The PDK used here is ASAP7 with modified .lib files: the timing, capacitance and power values were changed, while the .lef, .gds and wire RC files are unchanged. All results below are for the modified .lib, and differ from what the original PDK gives.

--- config.mk ---
export PLATFORM = asap7
export DESIGN_NAME = serial_subtractor
export DESIGN_NICKNAME = d
export VERILOG_FILES = /design/src/rtl/serial_subtractor_pkg.sv /design/src/rtl/serial_subtractor_sub_digit.sv /design/src/rtl/serial_subtractor.sv
export SDC_FILE = /design/constraint.sdc
export NUM_CORES = 1
export LEC_CHECK = 0
export BUFFER_PORTS_ARGS = -buffer_cell BUFx2_ASAP7_75t_R
export CORE_ASPECT_RATIO = 0.6
export CORE_MARGIN = 1.2
export CORE_UTILIZATION = 25
export CORNER = WC
export DETAILED_ROUTE_END_ITERATION = 10
export GPL_TIMING_DRIVEN = 0
export SKIP_LAST_GASP = 1
export SLEW_MARGIN = 25
export SYNTH_ARGS = -nofsm -noshare
export SYNTH_HDL_FRONTEND = slang
export SYNTH_SLANG_ARGS = --single-unit
export WC_NLDM_LIB_FILES = /design/modified/asap7sc7p5t_AO_RVT_SS_nldm_211120.lib /design/modified/asap7sc7p5t_INVBUF_RVT_SS_nldm_220122.lib /design/modified/asap7sc7p5t_OA_RVT_SS_nldm_211120.lib /design/modified/asap7sc7p5t_SIMPLE_RVT_SS_nldm_211120.lib /design/modified/asap7sc7p5t_SEQ_RVT_SS_nldm_220123.lib
--- constraint.sdc ---
# times in ps, capacitances in fF
create_clock -name clk -period 830 [get_ports clk]
set_clock_uncertainty 15 [all_clocks]
set_input_delay 249 -clock clk [delete_from_list [all_inputs] [get_ports clk]]
set_output_delay 249 -clock clk [all_outputs]
set_load 1 [all_outputs]
--- src/rtl/serial_subtractor_pkg.sv ---
// Shared types and elaboration-time constants for the digit-serial subtractor.
package serial_subtractor_pkg;

  typedef enum logic {
    IDLE = 1'b0,
    RUN  = 1'b1
  } state_e;

  // Number of RUN cycles needed to walk all digits of an operand.
  function automatic int calc_n(input int width, input int digit);
    return width / digit;
  endfunction

  // Counter must hold 0..N without wrapping inside one operation.
  function automatic int calc_cnt_w(input int n);
    return (n < 1) ? 1 : $clog2(n + 1);
  endfunction

endpackage

--- src/rtl/serial_subtractor_sub_digit.sv ---
// Combinational DIGIT-bit subtract slice: d = x - y - bi, bo set when that goes negative.
module sub_digit #(
  parameter int DIGIT = 1
) (
  input  logic [DIGIT-1:0] x,
  input  logic [DIGIT-1:0] y,
  input  logic             bi,
  output logic [DIGIT-1:0] d,
  output logic             bo
);

  logic [DIGIT:0] full;

  // One extra bit on the left captures the sign of the slice result, i.e. the borrow.
  assign full = {1'b0, x} - {1'b0, y} - {{DIGIT{1'b0}}, bi};
  assign d    = full[DIGIT-1:0];
  assign bo   = full[DIGIT];

endmodule

--- src/rtl/serial_subtractor.sv ---
// Digit-serial unsigned subtractor: diff = a - b - b_in, processed DIGIT bits per clock, LSB first.
module serial_subtractor
  import serial_subtractor_pkg::*;
#(
  parameter int WIDTH = 8,
  parameter int DIGIT = 1
) (
  input  logic             clk,
  input  logic             rst_n,
  input  logic             start,
  input  logic [WIDTH-1:0] a,
  input  logic [WIDTH-1:0] b,
  input  logic             b_in,
  output logic             busy,
  output logic             done,
  output logic [WIDTH-1:0] diff,
  output logic             b_out,
  output logic             zero
);

  localparam int N     = calc_n(WIDTH, DIGIT);
  localparam int CNT_W = calc_cnt_w(N);
  localparam logic [CNT_W-1:0] LAST = CNT_W'(N - 1);

  if (WIDTH < 1 || DIGIT < 1 || (WIDTH % DIGIT) != 0) begin : g_bad_params
    $error("serial_subtractor: WIDTH must be >= 1 and a multiple of DIGIT");
  end

  state_e           state_q,  state_d;
  logic [CNT_W-1:0] cnt_q,    cnt_d;
  logic [WIDTH-1:0] opa_q,    opa_d;
  logic [WIDTH-1:0] opb_q,    opb_d;
  logic             borrow_q, borrow_d;
  logic             ready_q,  ready_d;
  logic             busy_q,   busy_d;
  logic             done_q,   done_d;
  logic [WIDTH-1:0] diff_q,   diff_d;
  logic             b_out_q,  b_out_d;
  logic             zero_q,   zero_d;

  logic [DIGIT-1:0] dig_d;
  logic             dig_bo;
  logic [WIDTH-1:0] opa_shifted;

  sub_digit #(.DIGIT(DIGIT)) u_sub_digit (
    .x  (opa_q[DIGIT-1:0]),
    .y  (opb_q[DIGIT-1:0]),
    .bi (borrow_q),
    .d  (dig_d),
    .bo (dig_bo)
  );

  // The minuend register doubles as the result accumulator: each new digit enters at the top.
  assign opa_shifted = (opa_q >> DIGIT) | (WIDTH'(dig_d) << (WIDTH - DIGIT));

  always_comb begin
    // NOTE: every _d gets a hold default first so no path through the case can infer a latch.
    state_d  = state_q;
    cnt_d    = cnt_q;
    opa_d    = opa_q;
    opb_d    = opb_q;
    borrow_d = borrow_q;
    ready_d  = 1'b1;
    busy_d   = busy_q;
    done_d   = 1'b0;
    diff_d   = diff_q;
    b_out_d  = b_out_q;
    zero_d   = zero_q;

    unique case (state_q)
      IDLE: begin
        // ready_q keeps the first edge after reset release from accepting a start.
        if (start && ready_q) begin
          opa_d    = a;
          opb_d    = b;
          borrow_d = b_in;
          cnt_d    = '0;
          busy_d   = 1'b1;
          state_d  = RUN;
        end
      end
      RUN: begin
        opa_d    = opa_shifted;
        opb_d    = opb_q >> DIGIT;
        borrow_d = dig_bo;
        cnt_d    = cnt_q + 1'b1;
        if (cnt_q == LAST) begin
          diff_d  = opa_shifted;
          b_out_d = dig_bo;
          zero_d  = (opa_shifted == '0);
          done_d  = 1'b1;
          busy_d  = 1'b0;
          state_d = IDLE;
        end
      end
      default: state_d = IDLE;
    endcase
  end

  // NOTE: sequential state uses non-blocking assignments so all flops update from pre-edge values.
  always_ff @(posedge clk or negedge rst_n) begin
    if (!rst_n) begin
      state_q  <= IDLE;
      cnt_q    <= '0;
      opa_q    <= '0;
      opb_q    <= '0;
      borrow_q <= 1'b0;
      ready_q  <= 1'b0;
      busy_q   <= 1'b0;
      done_q   <= 1'b0;
      diff_q   <= '0;
      b_out_q  <= 1'b0;
      zero_q   <= 1'b0;
    end else begin
      state_q  <= state_d;
      cnt_q    <= cnt_d;
      opa_q    <= opa_d;
      opb_q    <= opb_d;
      borrow_q <= borrow_d;
      ready_q  <= ready_d;
      busy_q   <= busy_d;
      done_q   <= done_d;
      diff_q   <= diff_d;
      b_out_q  <= b_out_d;
      zero_q   <= zero_d;
    end
  end

  assign busy  = busy_q;
  assign done  = done_q;
  assign diff  = diff_q;
  assign b_out = b_out_q;
  assign zero  = zero_q;

endmodule

--- asap7_excerpts/config.mk ---
# Some lines of asap7/config.mk
# The design's config.mk overrides what is set with ?=.
export DONT_USE_CELLS          = *x1p*_ASAP7* *xp*_ASAP7*
export DONT_USE_CELLS          += SDF* ICG*
export MIN_ROUTING_LAYER       ?= M2
export MIN_CLK_ROUTING_LAYER   ?= M4
export MAX_ROUTING_LAYER       ?= M7
--- asap7_excerpts/tech.lef ---
# Some lines of asap7/lef/asap7_tech_1x_201209.lef
LAYER M1
  TYPE ROUTING ;
  DIRECTION VERTICAL ;
  PITCH 0.036 ;
  WIDTH 0.018 ;
END M1
LAYER M2
  TYPE ROUTING ;
  DIRECTION HORIZONTAL ;
  WIDTH 0.018 ;
  PITCH 0.045 0.036 ;
END M2
LAYER M3
  TYPE ROUTING ;
  DIRECTION VERTICAL ;
  PITCH 0.036 ;
  WIDTH 0.018 ;
END M3
LAYER M4
  TYPE ROUTING ;
  DIRECTION HORIZONTAL ;
  PITCH 0.048 ;
  WIDTH 0.024 ;
END M4
LAYER M5
  TYPE ROUTING ;
  DIRECTION VERTICAL ;
  PITCH 0.048 ;
  WIDTH 0.024 ;
END M5
LAYER M6
  TYPE ROUTING ;
  DIRECTION HORIZONTAL ;
  PITCH 0.064 ;
  WIDTH 0.032 ;
END M6
LAYER M7
  TYPE ROUTING ;
  DIRECTION VERTICAL ;
  PITCH 0.064 ;
  WIDTH 0.032 ;
  TYPE ROUTING ;
  DIRECTION VERTICAL ;
END M7
# Some lines of asap7/lef/asap7sc7p5t_28_R_1x_220121a.lef
SITE asap7sc7p5t
  CLASS CORE ;
  SIZE 0.054 BY 0.270 ;
END asap7sc7p5t
--- asap7_excerpts/setRC.tcl ---
# Some lines of asap7/setRC.tcl
# kohm/um and fF/um, for estimates until the routed wires are extracted.
set_layer_rc -layer M2 -resistance 4.62311E-02 -capacitance 1.84542E-01
set_layer_rc -layer M3 -resistance 3.63251E-02 -capacitance 1.53955E-01
set_layer_rc -layer M4 -resistance 2.03083E-02 -capacitance 1.89434E-01
set_layer_rc -layer M5 -resistance 1.93005E-02 -capacitance 1.71593E-01
set_layer_rc -layer M6 -resistance 1.18619E-02 -capacitance 1.76146E-01
set_layer_rc -layer M7 -resistance 1.25311E-02 -capacitance 1.47030E-01
set_wire_rc -signal -resistance 3.23151E-02 -capacitance 1.73323E-01
set_wire_rc -clock -resistance 5.13971E-02 -capacitance 1.44549E-01
--- asap7_excerpts/modified/cells.lib ---
/* modified .lib: these are not the original PDK's values */
/* An excerpt, not the whole library; the values are the modified ones that the flow read. It holds,
   for a selection of cell families, the type with the most total area after synthesis (run 1). Some
   cells of the worst setup path after synthesis (run 1) are included. Delay tables are given for
   some arcs of that path, cut to the rows and columns near its slews and loads. Further tables are
   examples, with their first few index points only. Units and nominal conditions, the same in each
   file, are given once. Other cells, attributes and tables are omitted. */
/* /design/modified/asap7sc7p5t_AO_RVT_SS_nldm_211120.lib (modified) */
library (asap7sc7p5t_AO_RVT_SS_nldm_211120) {
  delay_model : table_lookup;
  capacitive_load_unit (1,ff);
  leakage_power_unit : "1pW";
  time_unit : "1ps";
  voltage_unit : "1V";
  nom_voltage : 0.63;
  lu_table_template (delay_template_7x7_x1) {
    variable_1 : input_net_transition;
    variable_2 : total_output_net_capacitance;
  }
  power_lut_template (power_template_7x7_x1) {
    variable_1 : input_transition_time;
    variable_2 : total_output_net_capacitance;
  }
  cell (AOI21x1_ASAP7_75t_R) {
    area : 0.11664;
    leakage_power () {
      value : 2152.44;
    }
    pin (Y) {
      direction : output;
      function : "(!A1 * !B) + (!A2 * !B)";
      timing () {
        related_pin : "A1";
        timing_sense : negative_unate;
        timing_type : combinational;
        cell_rise (delay_template_7x7_x1) {
          index_1 ("5, 10");
          index_2 ("0.36, 0.72, 1.44");
          values ( \
            "14.0921, 16.9682, 22.5059", \
            "15.4831, 18.3801, 23.998" \
          );
        }
      }
      internal_power () {
        related_pin : "B";
        when : "(!A1 * !A2)";
        rise_power (power_template_7x7_x1) {
          index_1 ("5, 10");
          index_2 ("0.36, 0.72");
          values ( \
            "0.309004, 0.312788", \
            "0.303679, 0.305685" \
          );
        }
      }
    }
    pin (A1) {
      direction : input;
      capacitance : 1.15298;
    }
    pin (A2) {
      direction : input;
      capacitance : 0.991594;
    }
    pin (B) {
      direction : input;
      capacitance : 1.19431;
    }
  }
}
/* /design/modified/asap7sc7p5t_INVBUF_RVT_SS_nldm_220122.lib (modified) */
library (asap7sc7p5t_INVBUF_RVT_SS_nldm_211120) {
  lu_table_template (delay_template_7x7_x1) {
    variable_1 : input_net_transition;
    variable_2 : total_output_net_capacitance;
  }
  cell (BUFx2_ASAP7_75t_R) {
    area : 0.0729;
    leakage_power () {
      value : 1433.28;
    }
    pin (Y) {
      direction : output;
      function : "A";
      timing () {
        related_pin : "A";
        timing_sense : positive_unate;
        timing_type : combinational;
        cell_rise (delay_template_7x7_x1) {
          index_1 ("5, 10, 20");
          index_2 ("1.44, 2.88");
          values ( \
            "19.5257, 23.7638", \
            "21.0434, 25.3005", \
            "23.9176, 28.1363" \
          );
        }
      }
    }
    pin (A) {
      direction : input;
      capacitance : 0.612865;
    }
  }
  cell (INVx1_ASAP7_75t_R) {
    area : 0.04374;
    leakage_power () {
      value : 997.093;
    }
    pin (Y) {
      direction : output;
      function : "!A";
      timing () {
        related_pin : "A";
        timing_sense : negative_unate;
        timing_type : combinational;
        cell_rise (delay_template_7x7_x1) {
          index_1 ("5, 10, 20");
          index_2 ("2.88, 5.76");
          values ( \
            "23.8787, 42.3144", \
            "25.6911, 44.1006", \
            "29.3156, 47.7034" \
          );
        }
      }
    }
    pin (A) {
      direction : input;
      capacitance : 0.64243;
    }
  }
}
/* /design/modified/asap7sc7p5t_OA_RVT_SS_nldm_211120.lib (modified) */
library (asap7sc7p5t_OA_RVT_SS_nldm_211120) {
  lu_table_template (delay_template_7x7_x1) {
    variable_1 : input_net_transition;
    variable_2 : total_output_net_capacitance;
  }
  power_lut_template (power_template_7x7_x1) {
    variable_1 : input_transition_time;
    variable_2 : total_output_net_capacitance;
  }
  cell (OA21x2_ASAP7_75t_R) {
    area : 0.10206;
    pin (Y) {
      direction : output;
      function : "(A1 * B) + (A2 * B)";
      timing () {
        related_pin : "A1";
        timing_sense : positive_unate;
        timing_type : combinational;
        cell_rise (delay_template_7x7_x1) {
          index_1 ("20, 40, 80");
          index_2 ("1.44, 2.88");
          values ( \
            "45.3831, 52.8425", \
            "53.8215, 61.2547", \
            "67.2281, 74.8057" \
          );
        }
      }
    }
    pin (A1) {
      direction : input;
      capacitance : 0.646386;
    }
    pin (A2) {
      direction : input;
      capacitance : 0.684084;
    }
    pin (B) {
      direction : input;
      capacitance : 0.669826;
    }
  }
  cell (OA31x2_ASAP7_75t_R) {
    area : 0.2187;
    leakage_power () {
      value : 3941.23;
    }
    pin (Y) {
      direction : output;
      function : "(A1 * B1) + (A2 * B1) + (A3 * B1)";
      internal_power () {
        related_pin : "B1";
        when : "(!A1 * !A2 * A3)";
        rise_power (power_template_7x7_x1) {
          index_1 ("5, 10, 20");
          index_2 ("1.44, 2.88, 5.76");
          values ( \
            "0.140578, 0.145583, 0.150797", \
            "0.139328, 0.143953, 0.149445", \
            "0.137599, 0.142071, 0.147531" \
          );
        }
      }
    }
    pin (A1) {
      direction : input;
      capacitance : 1.03465;
    }
    pin (A2) {
      direction : input;
      capacitance : 1.04002;
    }
    pin (A3) {
      direction : input;
      capacitance : 1.26515;
    }
    pin (B1) {
      direction : input;
      capacitance : 0.587359;
    }
  }
}
/* /design/modified/asap7sc7p5t_SIMPLE_RVT_SS_nldm_211120.lib (modified) */
library (asap7sc7p5t_SIMPLE_RVT_SS_nldm_211120) {
  lu_table_template (delay_template_7x7_x1) {
    variable_1 : input_net_transition;
    variable_2 : total_output_net_capacitance;
  }
  cell (AND3x1_ASAP7_75t_R) {
    area : 0.08748;
    leakage_power () {
      value : 1824.44;
    }
    pin (Y) {
      direction : output;
      function : "(A * B * C)";
      timing () {
        related_pin : "A";
        timing_sense : positive_unate;
        timing_type : combinational;
        cell_rise (delay_template_7x7_x1) {
          index_1 ("5, 10, 20");
          index_2 ("0.72, 1.44");
          values ( \
            "31.7157, 37.4853", \
            "32.9129, 38.6485", \
            "35.6571, 41.4095" \
          );
        }
      }
    }
    pin (A) {
      direction : input;
      capacitance : 0.658402;
    }
    pin (B) {
      direction : input;
      capacitance : 0.61336;
    }
    pin (C) {
      direction : input;
      capacitance : 0.612412;
    }
  }
  cell (FAx1_ASAP7_75t_R) {
    area : 0.20412;
    leakage_power () {
      value : 3333.92;
    }
    pin (CON) {
      direction : output;
      function : "(!A * !B) + (!A * !CI) + (!B * !CI)";
      timing () {
        related_pin : "A";
        timing_sense : negative_unate;
        timing_type : combinational;
        cell_rise (delay_template_7x7_x1) {
          index_1 ("5, 10");
          index_2 ("0.72, 1.44, 2.88");
          values ( \
            "24.6705, 32.5628, 48.2149", \
            "26.1116, 34.0281, 49.7176" \
          );
        }
      }
    }
    pin (SN) {
      direction : output;
      function : "(A * B * !CI) + (A * !B * CI) + (!A * B * CI) + (!A * !B * !CI)";
    }
    pin (A) {
      direction : input;
      capacitance : 1.91682;
    }
    pin (B) {
      direction : input;
      capacitance : 2.09734;
    }
    pin (CI) {
      direction : input;
      capacitance : 1.59155;
    }
  }
  cell (NAND2x1_ASAP7_75t_R) {
    area : 0.08748;
    leakage_power () {
      value : 1244.28;
    }
    pin (Y) {
      direction : output;
      function : "(!A) + (!B)";
      timing () {
        related_pin : "A";
        timing_sense : negative_unate;
        timing_type : combinational;
        cell_rise (delay_template_7x7_x1) {
          index_1 ("5, 10");
          index_2 ("0.72, 1.44, 2.88");
          values ( \
            "20.0779, 26.4444, 38.909", \
            "22.2834, 28.7045, 41.2208" \
          );
        }
      }
    }
    pin (A) {
      direction : input;
      capacitance : 0.998891;
    }
    pin (B) {
      direction : input;
      capacitance : 0.9984;
    }
  }
  cell (NOR2x1_ASAP7_75t_R) {
    area : 0.08748;
    leakage_power () {
      value : 1961.17;
    }
    pin (Y) {
      direction : output;
      function : "(!A * !B)";
      timing () {
        related_pin : "A";
        timing_sense : negative_unate;
        timing_type : combinational;
        cell_rise (delay_template_7x7_x1) {
          index_1 ("5, 10");
          index_2 ("0.72, 1.44, 2.88");
          values ( \
            "14.7814, 19.7105, 29.4611", \
            "16.5114, 21.4771, 31.2678" \
          );
        }
      }
    }
    pin (A) {
      direction : input;
      capacitance : 1.27868;
    }
    pin (B) {
      direction : input;
      capacitance : 1.29969;
    }
  }
  cell (OR3x1_ASAP7_75t_R) {
    area : 0.08748;
    leakage_power () {
      value : 1478.14;
    }
    pin (Y) {
      direction : output;
      function : "(A) + (B) + (C)";
      timing () {
        related_pin : "A";
        timing_sense : positive_unate;
        timing_type : combinational;
        cell_rise (delay_template_7x7_x1) {
          index_1 ("5, 10");
          index_2 ("0.72, 1.44, 2.88");
          values ( \
            "23.101, 28.9532, 40.1675", \
            "25.1952, 31.0763, 42.3433" \
          );
        }
      }
    }
    pin (A) {
      direction : input;
      capacitance : 0.79631;
    }
    pin (B) {
      direction : input;
      capacitance : 0.740809;
    }
    pin (C) {
      direction : input;
      capacitance : 0.741565;
    }
  }
  cell (TIEHIx1_ASAP7_75t_R) {
    area : 0.04374;
    leakage_power () {
      value : 1.06081;
    }
    pin (H) {
      direction : output;
      function : "1";
    }
  }
}
/* /design/modified/asap7sc7p5t_SEQ_RVT_SS_nldm_220123.lib (modified) */
library (asap7sc7p5t_SEQ_RVT_SS_nldm_220123) {
  lu_table_template (delay_template_7x7) {
    variable_1 : input_net_transition;
    variable_2 : total_output_net_capacitance;
  }
  power_lut_template (passive_power_template_7x1) {
    variable_1 : input_transition_time;
  }
  cell (DFFASRHQNx1_ASAP7_75t_R) {
    area : 0.37908;
    leakage_power () {
      value : 4885.36;
    }
    pin (QN) {
      direction : output;
      function : "IQN";
      timing () {
        related_pin : "CLK";
        timing_sense : non_unate;
        timing_type : rising_edge;
        cell_rise (delay_template_7x7) {
          index_1 ("5, 10, 20");
          index_2 ("0.72, 1.44, 2.88");
          values ( \
            "85.2145, 94.4023, 109.638", \
            "87.296, 96.5004, 111.731", \
            "91.4977, 100.711, 115.944" \
          );
        }
      }
    }
    pin (CLK) {
      direction : input;
      capacitance : 0.585876;
      internal_power () {
        when : "(!D * !RESETN * !SETN * !QN)";
        rise_power (passive_power_template_7x1) {
          index_1 ("5, 10");
          values ( \
            "0.23774, 0.23598" \
          );
        }
      }
    }
    pin (D) {
      direction : input;
      capacitance : 0.712545;
    }
    pin (RESETN) {
      direction : input;
      capacitance : 0.950434;
    }
    pin (SETN) {
      direction : input;
      capacitance : 1.38565;
    }
    ff (IQN,IQNN) {
      clear : "!SETN";
      clocked_on : "CLK";
      next_state : "!D";
      preset : "!RESETN";
    }
  }
}
(results with the modified .lib)
# Use of the excerpt's cells after synthesis (run 1)
[synth_cells_by_type] cell_type="DFFASRHQNx1" n=35 area_um2=13.268
[synth_cells_by_type] cell_type="OA31x2" n=15 area_um2=3.280
[synth_cells_by_type] cell_type="AOI21x1" n=20 area_um2=2.333
[synth_cells_by_type] cell_type="OA21x2" n=13 area_um2=1.327
[synth_cells_by_type] cell_type="NAND2x1" n=15 area_um2=1.312
[synth_cells_by_type] cell_type="AND3x1" n=14 area_um2=1.225
[synth_cells_by_type] cell_type="INVx1" n=21 area_um2=0.919
[synth_cells_by_type] cell_type="BUFx2" n=10 area_um2=0.729
[synth_cells_by_type] cell_type="OR3x1" n=5 area_um2=0.437
[synth_cells_by_type] cell_type="NOR2x1" n=4 area_um2=0.350
[synth_cells_by_type] cell_type="FAx1" n=1 area_um2=0.204
[synth_cells_by_type] cell_type="TIEHIx1" n=1 area_um2=0.044
[synth_cells_by_type] cell_type="types not in the excerpt (12)" n=22 area_um2=2.581
[synth_cells_by_type] cell_type="all cells" n=176 area_um2=28.008

# Slew, load and delay along the worst setup path after synthesis (run 1)
# OpenSTA, ideal clock, no wires.
[synth_launch] path_kind="input to register" input_arrival_ps=249.0
[synth_arcs] cell_type="INVx1" pins="A to Y" edges="fall to rise" input_transition_ps=0.0 fanout=6 load_fF=5.13 cell_delay_ps=36.5 out_arrival_ps=285.5
[synth_arcs] cell_type="OA21x2" pins="A1 to Y" edges="rise to rise" input_transition_ps=76.2 fanout=3 load_fF=2.53 cell_delay_ps=71.7 out_arrival_ps=357.2
[synth_arcs] cell_type="OA21x2" pins="A1 to Y" edges="rise to rise" input_transition_ps=36.4 fanout=1 load_fF=0.71 cell_delay_ps=48.5 out_arrival_ps=405.7
[synth_path_end] arrival_time_ps=405.7 required_time_ps=774.5 slack_ps=368.8

(results with the modified .lib)
==> impl_metrics.tcl, run 1 <==
set metrics [dict create \
    status "completed" \
    dieWidth_um 16.1 \
    r2r_slack_ps 393 \
    ant_nets 0 \
    start_util 0.263 \
    die_h_um 10.6 \
    tightest_slew_ps 113 \
    core_um2 107 \
    dr_total_vias 1919 \
    nets 272 \
    worstPathRequired_ps 566 \
    grt_first_pass_wirelength_um 946 \
    grt_pass1_vias 1794 \
    synth.avg_cell_area_um2 0.159 \
    gp_congestion 0.521 \
    fp.dieArea_um2 170 \
    grt_max_degree 15 \
    slew_violations 0 \
    synth_cell_types 24 \
    postCtsSetupBuffers 0 \
    ys_seq_elements 35 \
    setup_ws_ps 329 \
    vias_per_cell 6.19 \
    worstSetupPathType "flop to primary output" \
    io_buffer_count 31 \
    overflow 0 \
    htreeDepth 2 \
    cts.reportedPaths.clkPinSlew_ps 32 \
    cap_violations 0 \
    cts_buffers 5 \
    wl_per_cell_um 1.92 \
    power.density_nw_per_um2 6990 \
    worstPathArrival_ps 237 \
    grt.total_usage 0.0447 \
    period_share 0.604 \
    cts_tree "built" \
    placed_cells 302 \
    async_reset_ff_frac 1.00 \
    dp_hpwl_um 464 \
    cts_resized 0 \
    layout-drive-gt1-share 0.357 \
    max_freq_ghz 2.00 \
    area_growth_pct 23.8 \
    finalNonFillerCells 310 \
    peakVddDrop_mv 1.63 \
    rows 29 \
    cts_hold_buf 0 \
    yosys_most_used_dff "DFFASRHQNx1" \
    yosysWarningCount 1 \
    leakagePower_uw 0.328 \
    fin_crit_ps 501 \
    drc 0 \
    end_kind "primary output" \
    crit_fanout 2 \
    clk_latency_ps 66 \
    synth_area_um2 28.0 \
    initialDrtViolationCount 45 \
    clock_sinks 35 \
    antenna_cells 0 \
    finalSetupViolations 0 \
    wirelength_um 595 \
    cts_buffer_depth 2 \
    hold_class "flop to flop" \
    final_cell_mix "41 x BUFx2, 36 x TIEHIx1, 35 x DFFASRHQNx1" \
    critPathLaunchType "flop" \
    pre_cts_ws_ps 327 \
    hold_violations 0 \
    tns_ps 0 \
    pin_count 32 \
    final_common_cell "BUFx2" \
    drt_first_pass_iters 2 \
    power_uw 242 \
    synth_seq_area_share 0.474 \
    synthCells 176 \
    max-slew-margin-rel 0.646 \
    ctsRootBufferMaster "BUFx4" \
    grt_setup_unrepaired "false" \
]
[registers in the layout, indices dropped and copies added, names as in the netlist]
signal    count
b_out         1
borrow_q      1
busy          1
cnt_q         4
diff          8
done          1
opa_q         8
opb_q         8
ready_q       1
state_q       1
zero          1
[routing by layer]
| metal | track usage | wire [um] | vias up |
|---|---|---|---|
| M4 | 0.0211 | 60 | 17 |
| M2 | 0.117 | 283 | 1100 |
| M3 | 0.0726 | 237 | 92 |
| M6 | 0 | 0 | 0 |
| M7 | 0 | 0 | - |
| M1 | - | - | 710 |
| M5 | 0.00865 | 13 | 0 |
[final timing paths]
check	startpoint	endpoint	cells past startpoint
worst max-delay path	busy	busy	2
min in group asynchronous	rst_n	diff[4]	1
worst max register to register	cnt_q[0]	diff[0]	4
worst min-delay path	busy	busy	1
max in group asynchronous	rst_n	borrow_q	3
worst min register to register	busy	busy	1
[synth_stat cells (all sizes together) (2+ instances only)]
library cell | number | area [um2]
OA31 | 15 | 3.28
AO21 | 6 | 0.525
INV | 21 | 0.919
AOI21 | 20 | 2.33
OA21 | 13 | 1.33
DFFASRHQN | 35 | 13.3
OA211 | 2 | 0.233
NAND2 | 15 | 1.31
BUF | 14 | 1.20
AO31 | 2 | 0.467
OAI21 | 2 | 0.233
AND3 | 14 | 1.22
NOR2 | 4 | 0.350
OR3 | 5 | 0.437
[critical path: stages (launching register included)]
cell and delay, ps:
DFFASRHQNx1 122, INVx1 23, BUFx2 25
[cell families (layout without fill, tap and decap cells)]
kind of cell               count (synthesis)  in the layout  share of synthesized area
AOI/OAI and AO/OA                         61             61                      0.305
and+or+nand+nor                           43             43                      0.137
DFF                                       35             35                      0.474
buffers and inverters                     35             76                     0.0755
adders and majority gates                  1              1                    0.00729
other                                      1             36                    0.00156
[where the power goes]
part           internal (uW)  switching, uW
sequential              75.2           18.8
clock                   16.5           16.9
combinational           63.9           50.6
[per-stage QoR]
stage	instance area [um2]	utilization	hold WS (ps)
after global routing	34.7	0.326	100
final	34.7	0.326	95.3
after detailed placement	33.9	0.318	95.3
after CTS	34.7	0.326	96.2
after floorplan	29.5	-	85.4
after global placement	33.5	0.314	90.4
[final cells by class]
class / count / area, um2
Fill cell: 516 / 71.9
Sequential cell: 35 / 13.3
Multi-Input combinational cell: 105 / 12.6
Timing Repair Buffer: 33 / 2.67
Tap cell: 58 / 1.69
Tie cell: 36 / 1.57
Buffer: 14 / 1.20
Inverter: 21 / 0.919
Clock buffer: 6 / 0.627
Clock inverter: 2 / 0.160
No activity file was read; power rests on OpenSTA's default activity.
==> run 2: changes to the inputs <==
ABC_AREA = 1   (was unset)
clock period = 410 ps   (was 830 ps; I/O delays follow)
(results with the modified .lib)
==> run 2 against run 1 <==
  * Synthesized cell count up 8.0%
  * Sequential power up 80%
  * Register-to-register slack worse by 380 ps
  * Non-clock buffer count up 1
  * Die area down 3.9%
  * Via count down 4.0%
==> impl_metrics.tcl, run 2 <==
set metrics [dict create \
    status "completed" \
    vias_per_cell 5.58 \
    critPathMostFrequentCell "AOI21x1" \
    yosys-top-cells-count "40 x INVx1, 35 x DFFASRHQNx1, 27 x AOI21x1, 27 x NAND2x1, 17 x OAI21x1" \
    wl_m4_um 58 \
    wirelength_um 552 \
    io_buffer_count 31 \
    crit_fanout 10 \
    finalSetupViolations 0 \
    cts_hold_buf 0 \
    drt_first_pass_iters 4 \
    start_util 0.256 \
    place_area_um2 32.5 \
    synthTopCellsByArea "DFFASRHQNx1 50%, AOI21x1 12%, NAND2x1 8.9%" \
    overflow 0 \
    antenna_cells 0 \
    drc 0 \
    peakVddDrop_mv 3.18 \
    max-slew-margin-rel 0.687 \
    wl_m3_um 221 \
    nets 292 \
    synth_cell_types 20 \
    grt_max_degree 16 \
    synth.top_cell.area_share 0.498 \
    synth_area_um2 26.7 \
    cts.reportedPaths.clkPinSlew_ps 32 \
    period_share 0.972 \
    final_cell_mix "42 x BUFx2, 39 x INVx1, 36 x TIEHIx1" \
    end_kind "flop" \
    r2r_start "cnt_q[0]" \
    rr_worst_depth 5 \
    cts_buffers 5 \
    yosysWarningCount 1 \
    ys_seq_elements 35 \
    synth_seq_area_share 0.498 \
    cp_slowest_stage_delay_ps 126 \
    tightest_slew_ps 100 \
    grt_setup_unrepaired "false" \
    area_growth_pct 26.9 \
    crit_end "diff[6]" \
    clk_latency_ps 67 \
    leakagePower_uw 0.341 \
    die_h_um 10.4 \
    cp_slowest_cell "DFFASRHQNx1" \
    fp.dieArea_um2 164 \
    grt_pass1_vias 1718 \
    core_um2 104 \
    setup_ws_ps 11.5 \
    r2r_slack_ps 12 \
    tns_ps 0 \
    grt_first_pass_wirelength_um 890 \
    ctsRootBufferMaster "BUFx4" \
    dr_total_vias 1842 \
    dieWidth_um 15.7 \
    cts_buffer_depth 2 \
    postLayoutCellArea_um2 33.8 \
    dp_hpwl_um 428 \
    hold_violations 0 \
    synthCells 190 \
    yosys.area.top_type "DFFASRHQNx1" \
    cts_tree "built" \
    pin_count 32 \
    max_freq_ghz 2.51 \
    synth.avg_cell_area_um2 0.140 \
    pre_cts_ws_ps -9.55 \
    layout-drive-gt1-share 0.268 \
    hold_class "primary input to asynchronous set/reset pin" \
    cap_violations 0 \
    final_common_cell "BUFx2" \
    r2r-end "diff[6]" \
    gp_congestion 0.518 \
    htreeDepth 2 \
    fin_util 0.325 \
    yosys_most_used_dff "DFFASRHQNx1" \
    initialDrtViolationCount 36 \
    wl_m2_um 255 \
    worstPathRequired_ps 424 \
    yosysMostFrequentCell "INVx1" \
    power.density_nw_per_um2 14700 \
    fin_crit_ps 398 \
    worstPathArrival_ps 412 \
    crit_path_start "cnt_q[0]" \
    wl_per_cell_um 1.67 \
    grt.total_usage 0.0439 \
    clock_sinks 35 \
    async_reset_ff_frac 1.00 \
    worstSetupPathType "flop to flop" \
    critPathLaunchType "flop" \
    crit_path_cell_trace "INVx1 -> AND3x1 -> BUFx3 -> AOI21x1 -> AOI21x1" \
    rows 29 \
    slew_violations 0 \
    ant_nets 0 \
]
-- run 2: cell count changes after synthesis, moves of 2 or more --
cell     previous run  this run
AND3x1             14         3
AO21x1              6         3
AO31x2              2         0
AOI21x1            20        27
BUFx2              10         5
BUFx6f              2         0
INVx1              21        40
NAND2x1            15        27
NOR2x1              4         8
OA211x2             2         0
OA31x2             15         0
OAI21x1             2        17
OR3x1               5         0
-- run 2: metrics by stage --
stage                     hold WS, ps  cells  power [uW]
after floorplan                  76.1    225         367
after global placement           86.8    314         412
after detailed placement         88.6    316         416
after CTS                        25.4    326         489
after global routing             22.9    330         518
final                            26.2    330         496
-- run 2: cell families (layout without fill, tap and decap cells) --
family          after synthesis  count (layout)  share of synthesized area
flops                        35              35                      0.498
simple gates                 42              42                      0.141
fa+ha+maj                     1               1                    0.00766
buf+inv                      51              98                     0.0985
other cells                   1              36                    0.00164
compound gates               60              60                      0.253
-- run 2: cell type report --
class / instances / area [um2]
clock buffers: 8 / 0.816
repair buffers: 39 / 3.12
inverters: 42 / 1.90
plain buffers: 9 / 0.744
tie cells: 36 / 1.57
multi-input cells: 103 / 10.7
flip-flops and latches: 35 / 13.3
fillers: 510 / 70.2
well taps: 58 / 1.69
-- run 2: worst min-delay path by stage --
stage             start       end  slack, ps  cells past startpoint
2_1_floorplan     rst_n     b_out         76                      0
3_3_place_gp   cnt_q[2]  cnt_q[2]         87                      1
3_5_place_dp   cnt_q[2]  cnt_q[2]         89                      1
4_1_cts           rst_n      done         25                      1
5_1_grt           rst_n      done         23                      1
6_report          rst_n   diff[7]         26                      1
-- run 2: per-layer routing --
metal  vias up  share of wire  global-route usage
M1         709              -                   -
M5           0          0.029              0.0114
M2        1013           0.46               0.117
M7           -              0                   0
M3         102           0.40              0.0690
M6           0              0                   0
M4          18           0.11              0.0199
-- run 2: power breakdown --
group	total, uW	leakage (uW)	internal (uW)	switching (uW)
clock network	71.8	0.00985	39.4	32.4
logic	254	0.231	121	133
registers	170	0.100	144	26.5
-- run 2: repair_timing --
item	in CTS	in global routing
gates resized for setup	0	1
pin swaps	0	1
setup buffers	2	4
setup endpoints to repair	11	22
-- run 2: critical path, delay by kind of cell (launching register included) --
| kind | cells | cell delay (ps) |
|---|---|---|
| flip-flops | 1 | 126 |
| AND/OR/NAND/NOR | 1 | 62 |
| AO/OA/AOI/OAI | 2 | 60 |
| buffers and inverters | 2 | 93 |
==> run 3: changes to the inputs <==
==> constraint.sdc (replaced) <==
# times in ps, capacitances in fF
create_clock -name clk -period 450 [get_ports clk]
set_clock_uncertainty 15 [all_clocks]
set_input_delay 90 -clock clk [delete_from_list [all_inputs] [get_ports clk]]
set_output_delay 90 -clock clk [all_outputs]
set_load 1 [all_outputs]
(results with the modified .lib)
==> run 3 against run 2 <==
  * First-iteration DRC count decreased by 11%
  * Count of clock-buffer cells in the layout unchanged
  * Register-to-register slack improved by 18 ps
  * Cell area decreased by 1.2%
  * Clock power decreased by 9.5%
  * Critical endpoint is now opa_q[2]
  * Global-route usage about the same
  * Fmax decreased by 5.3%
  * Largest power group unchanged
  * Sequential share of layout area increased by 0.46 points
  * Utilization decreased by 0.38 points
  * Via count decreased by 1.2%
  * Critical path depth unchanged
  * Final cell count decreased by 1.5%
==> impl_metrics.tcl, run 3 (same netlist as run 2, synthesis figures left out) <==
set metrics [dict create \
    status "completed" \
    leakagePower_uw 0.335 \
    end_kind "flop" \
    worstSetupPathType "flop to flop" \
    die_h_um 10.4 \
    finalNonFillerCells 325 \
    worstPathArrival_ps 433 \
    dr_total_vias 1819 \
    cts_buffer_depth 2 \
    gp_congestion 0.518 \
    initialDrtViolationCount 32 \
    hold_violations 0 \
    clock_sinks 35 \
    wl_per_cell_um 1.69 \
    ant_nets 0 \
    clk_latency_ps 66 \
    pre_cts_ws_ps 30.5 \
    rows 29 \
    power.density_nw_per_um2 13200 \
    fp.dieArea_um2 164 \
    cap_violations 0 \
    clkPwrFrac 0.148 \
    dieWidth_um 15.7 \
    drt_first_pass_iters 3 \
    p_int_uw 268 \
    hold_class "primary input to asynchronous set/reset pin" \
    cts_resized 0 \
    grt_first_pass_wirelength_um 892 \
    io_buffer_count 31 \
    power_uw 440 \
    grt.total_usage 0.0440 \
    max-slew-margin-rel 0.620 \
    max_freq_ghz 2.38 \
    worstPathRequired_ps 462 \
    grt_setup_unrepaired "false" \
    grt_max_degree 16 \
    tns_ps 0 \
    grt_pass1_vias 1719 \
    tightest_slew_ps 121 \
    final_cell_mix "40 x INVx1, 38 x BUFx2, 36 x TIEHIx1" \
    crit_fanout 10 \
    critPathLaunchType "flop" \
    start_util 0.256 \
    ctsRootBufferMaster "BUFx4" \
    htreeDepth 2 \
    peakVddDrop_mv 2.78 \
    finalSetupViolations 0 \
    pwr-share-seq 0.354 \
    vias_per_cell 5.60 \
    overflow 0 \
    slew_violations 0 \
    period_share 0.935 \
    antenna_cells 0 \
    fin_crit_ps 421 \
    cts_buffers 5 \
    cts_tree "built" \
    drc 0 \
    placed_cells 316 \
    layout-drive-gt1-share 0.251 \
    whs_ps 11.8 \
    r2r_slack_ps 29 \
    core_um2 104 \
    dp_hpwl_um 428 \
    pin_count 32 \
    setup_ws_ps 29.1 \
    p_comb_frac 0.498 \
    switchingPower_uw 172 \
    p_sw_frac 0.390 \
    final_common_cell "INVx1" \
    wirelength_um 548 \
    area_growth_pct 25.4 \
    nets 287 \
    cts.reportedPaths.clkPinSlew_ps 31 \
]
==> run 3: cell count changes in the layout (fill, tap and decap cells not counted), sizes merged <==
cell,previous run,this run
BUF,56,51
==> run 3: layer usage <==
layer	vias to the layer above	global-route usage	wire length [um]
M3	97	0.0697	216
M6	0	0	0
M1	699	-	-
M5	0	0.0109	15
M2	1004	0.117	262
M7	-	0	0
M4	19	0.0199	53
==> run 3: area by class of cell <==
class                           count  area, um2
Buffer                              9      0.744
Fill cell                         501       70.6
Timing Repair Buffer               34       2.74
Clock buffer                        8      0.816
Tap cell                           58       1.69
Sequential cell                    35       13.3
Inverter                           42       1.88
Tie cell                           36       1.57
Multi-Input combinational cell    103       10.7
==> run 3: power by group through the flow <==
stage / combinational [uW] / clock, uW / sequential (uW)
after floorplan: 180 / 0 / 155
after global placement: 218 / 0 / 158
after detailed placement: 221 / 0 / 158
after CTS: 222 / 66.3 / 156
after global routing: 233 / 68.8 / 159
final: 220 / 65.0 / 156
==> run 3: worst paths after layout <==
| path | startpoint | to | depth (start not counted) |
|---|---|---|---|
| max | state_q | opa_q[2] | 5 |
| min | rst_n | diff[7] | 2 |
| max reg2reg | state_q | opa_q[2] | 5 |
| min reg2reg | cnt_q[2] | cnt_q[2] | 1 |
| max in group asynchronous | rst_n | opb_q[7] | 4 |
| min in group clk | a[4] | opa_q[4] | 3 |
==> run 3: what timing repair did <==
| item | 4_1_cts | 5_1_grt |
|---|---|---|
| hold endpoints to repair | 7 | 0 |
| hold buffers | 1 | 0 |
| setup buffers | 0 | 0 |
==> run 3: stage by stage <==
stage / utilization / cell area [um2]
global route: 0.321 / 33.4
detailed placement: 0.313 / 32.5
finish: 0.321 / 33.4
CTS: 0.321 / 33.4
floorplan: - / 28.2
global placement: 0.309 / 32.1
==> run 3: worst max-delay path: stages, from the launching register on <==
cell and delay, ps:
DFFASRHQNx1 132, INVx2 38, AOI21x1 74, BUFx3 59, NAND2x1 37, OAI21x1 24
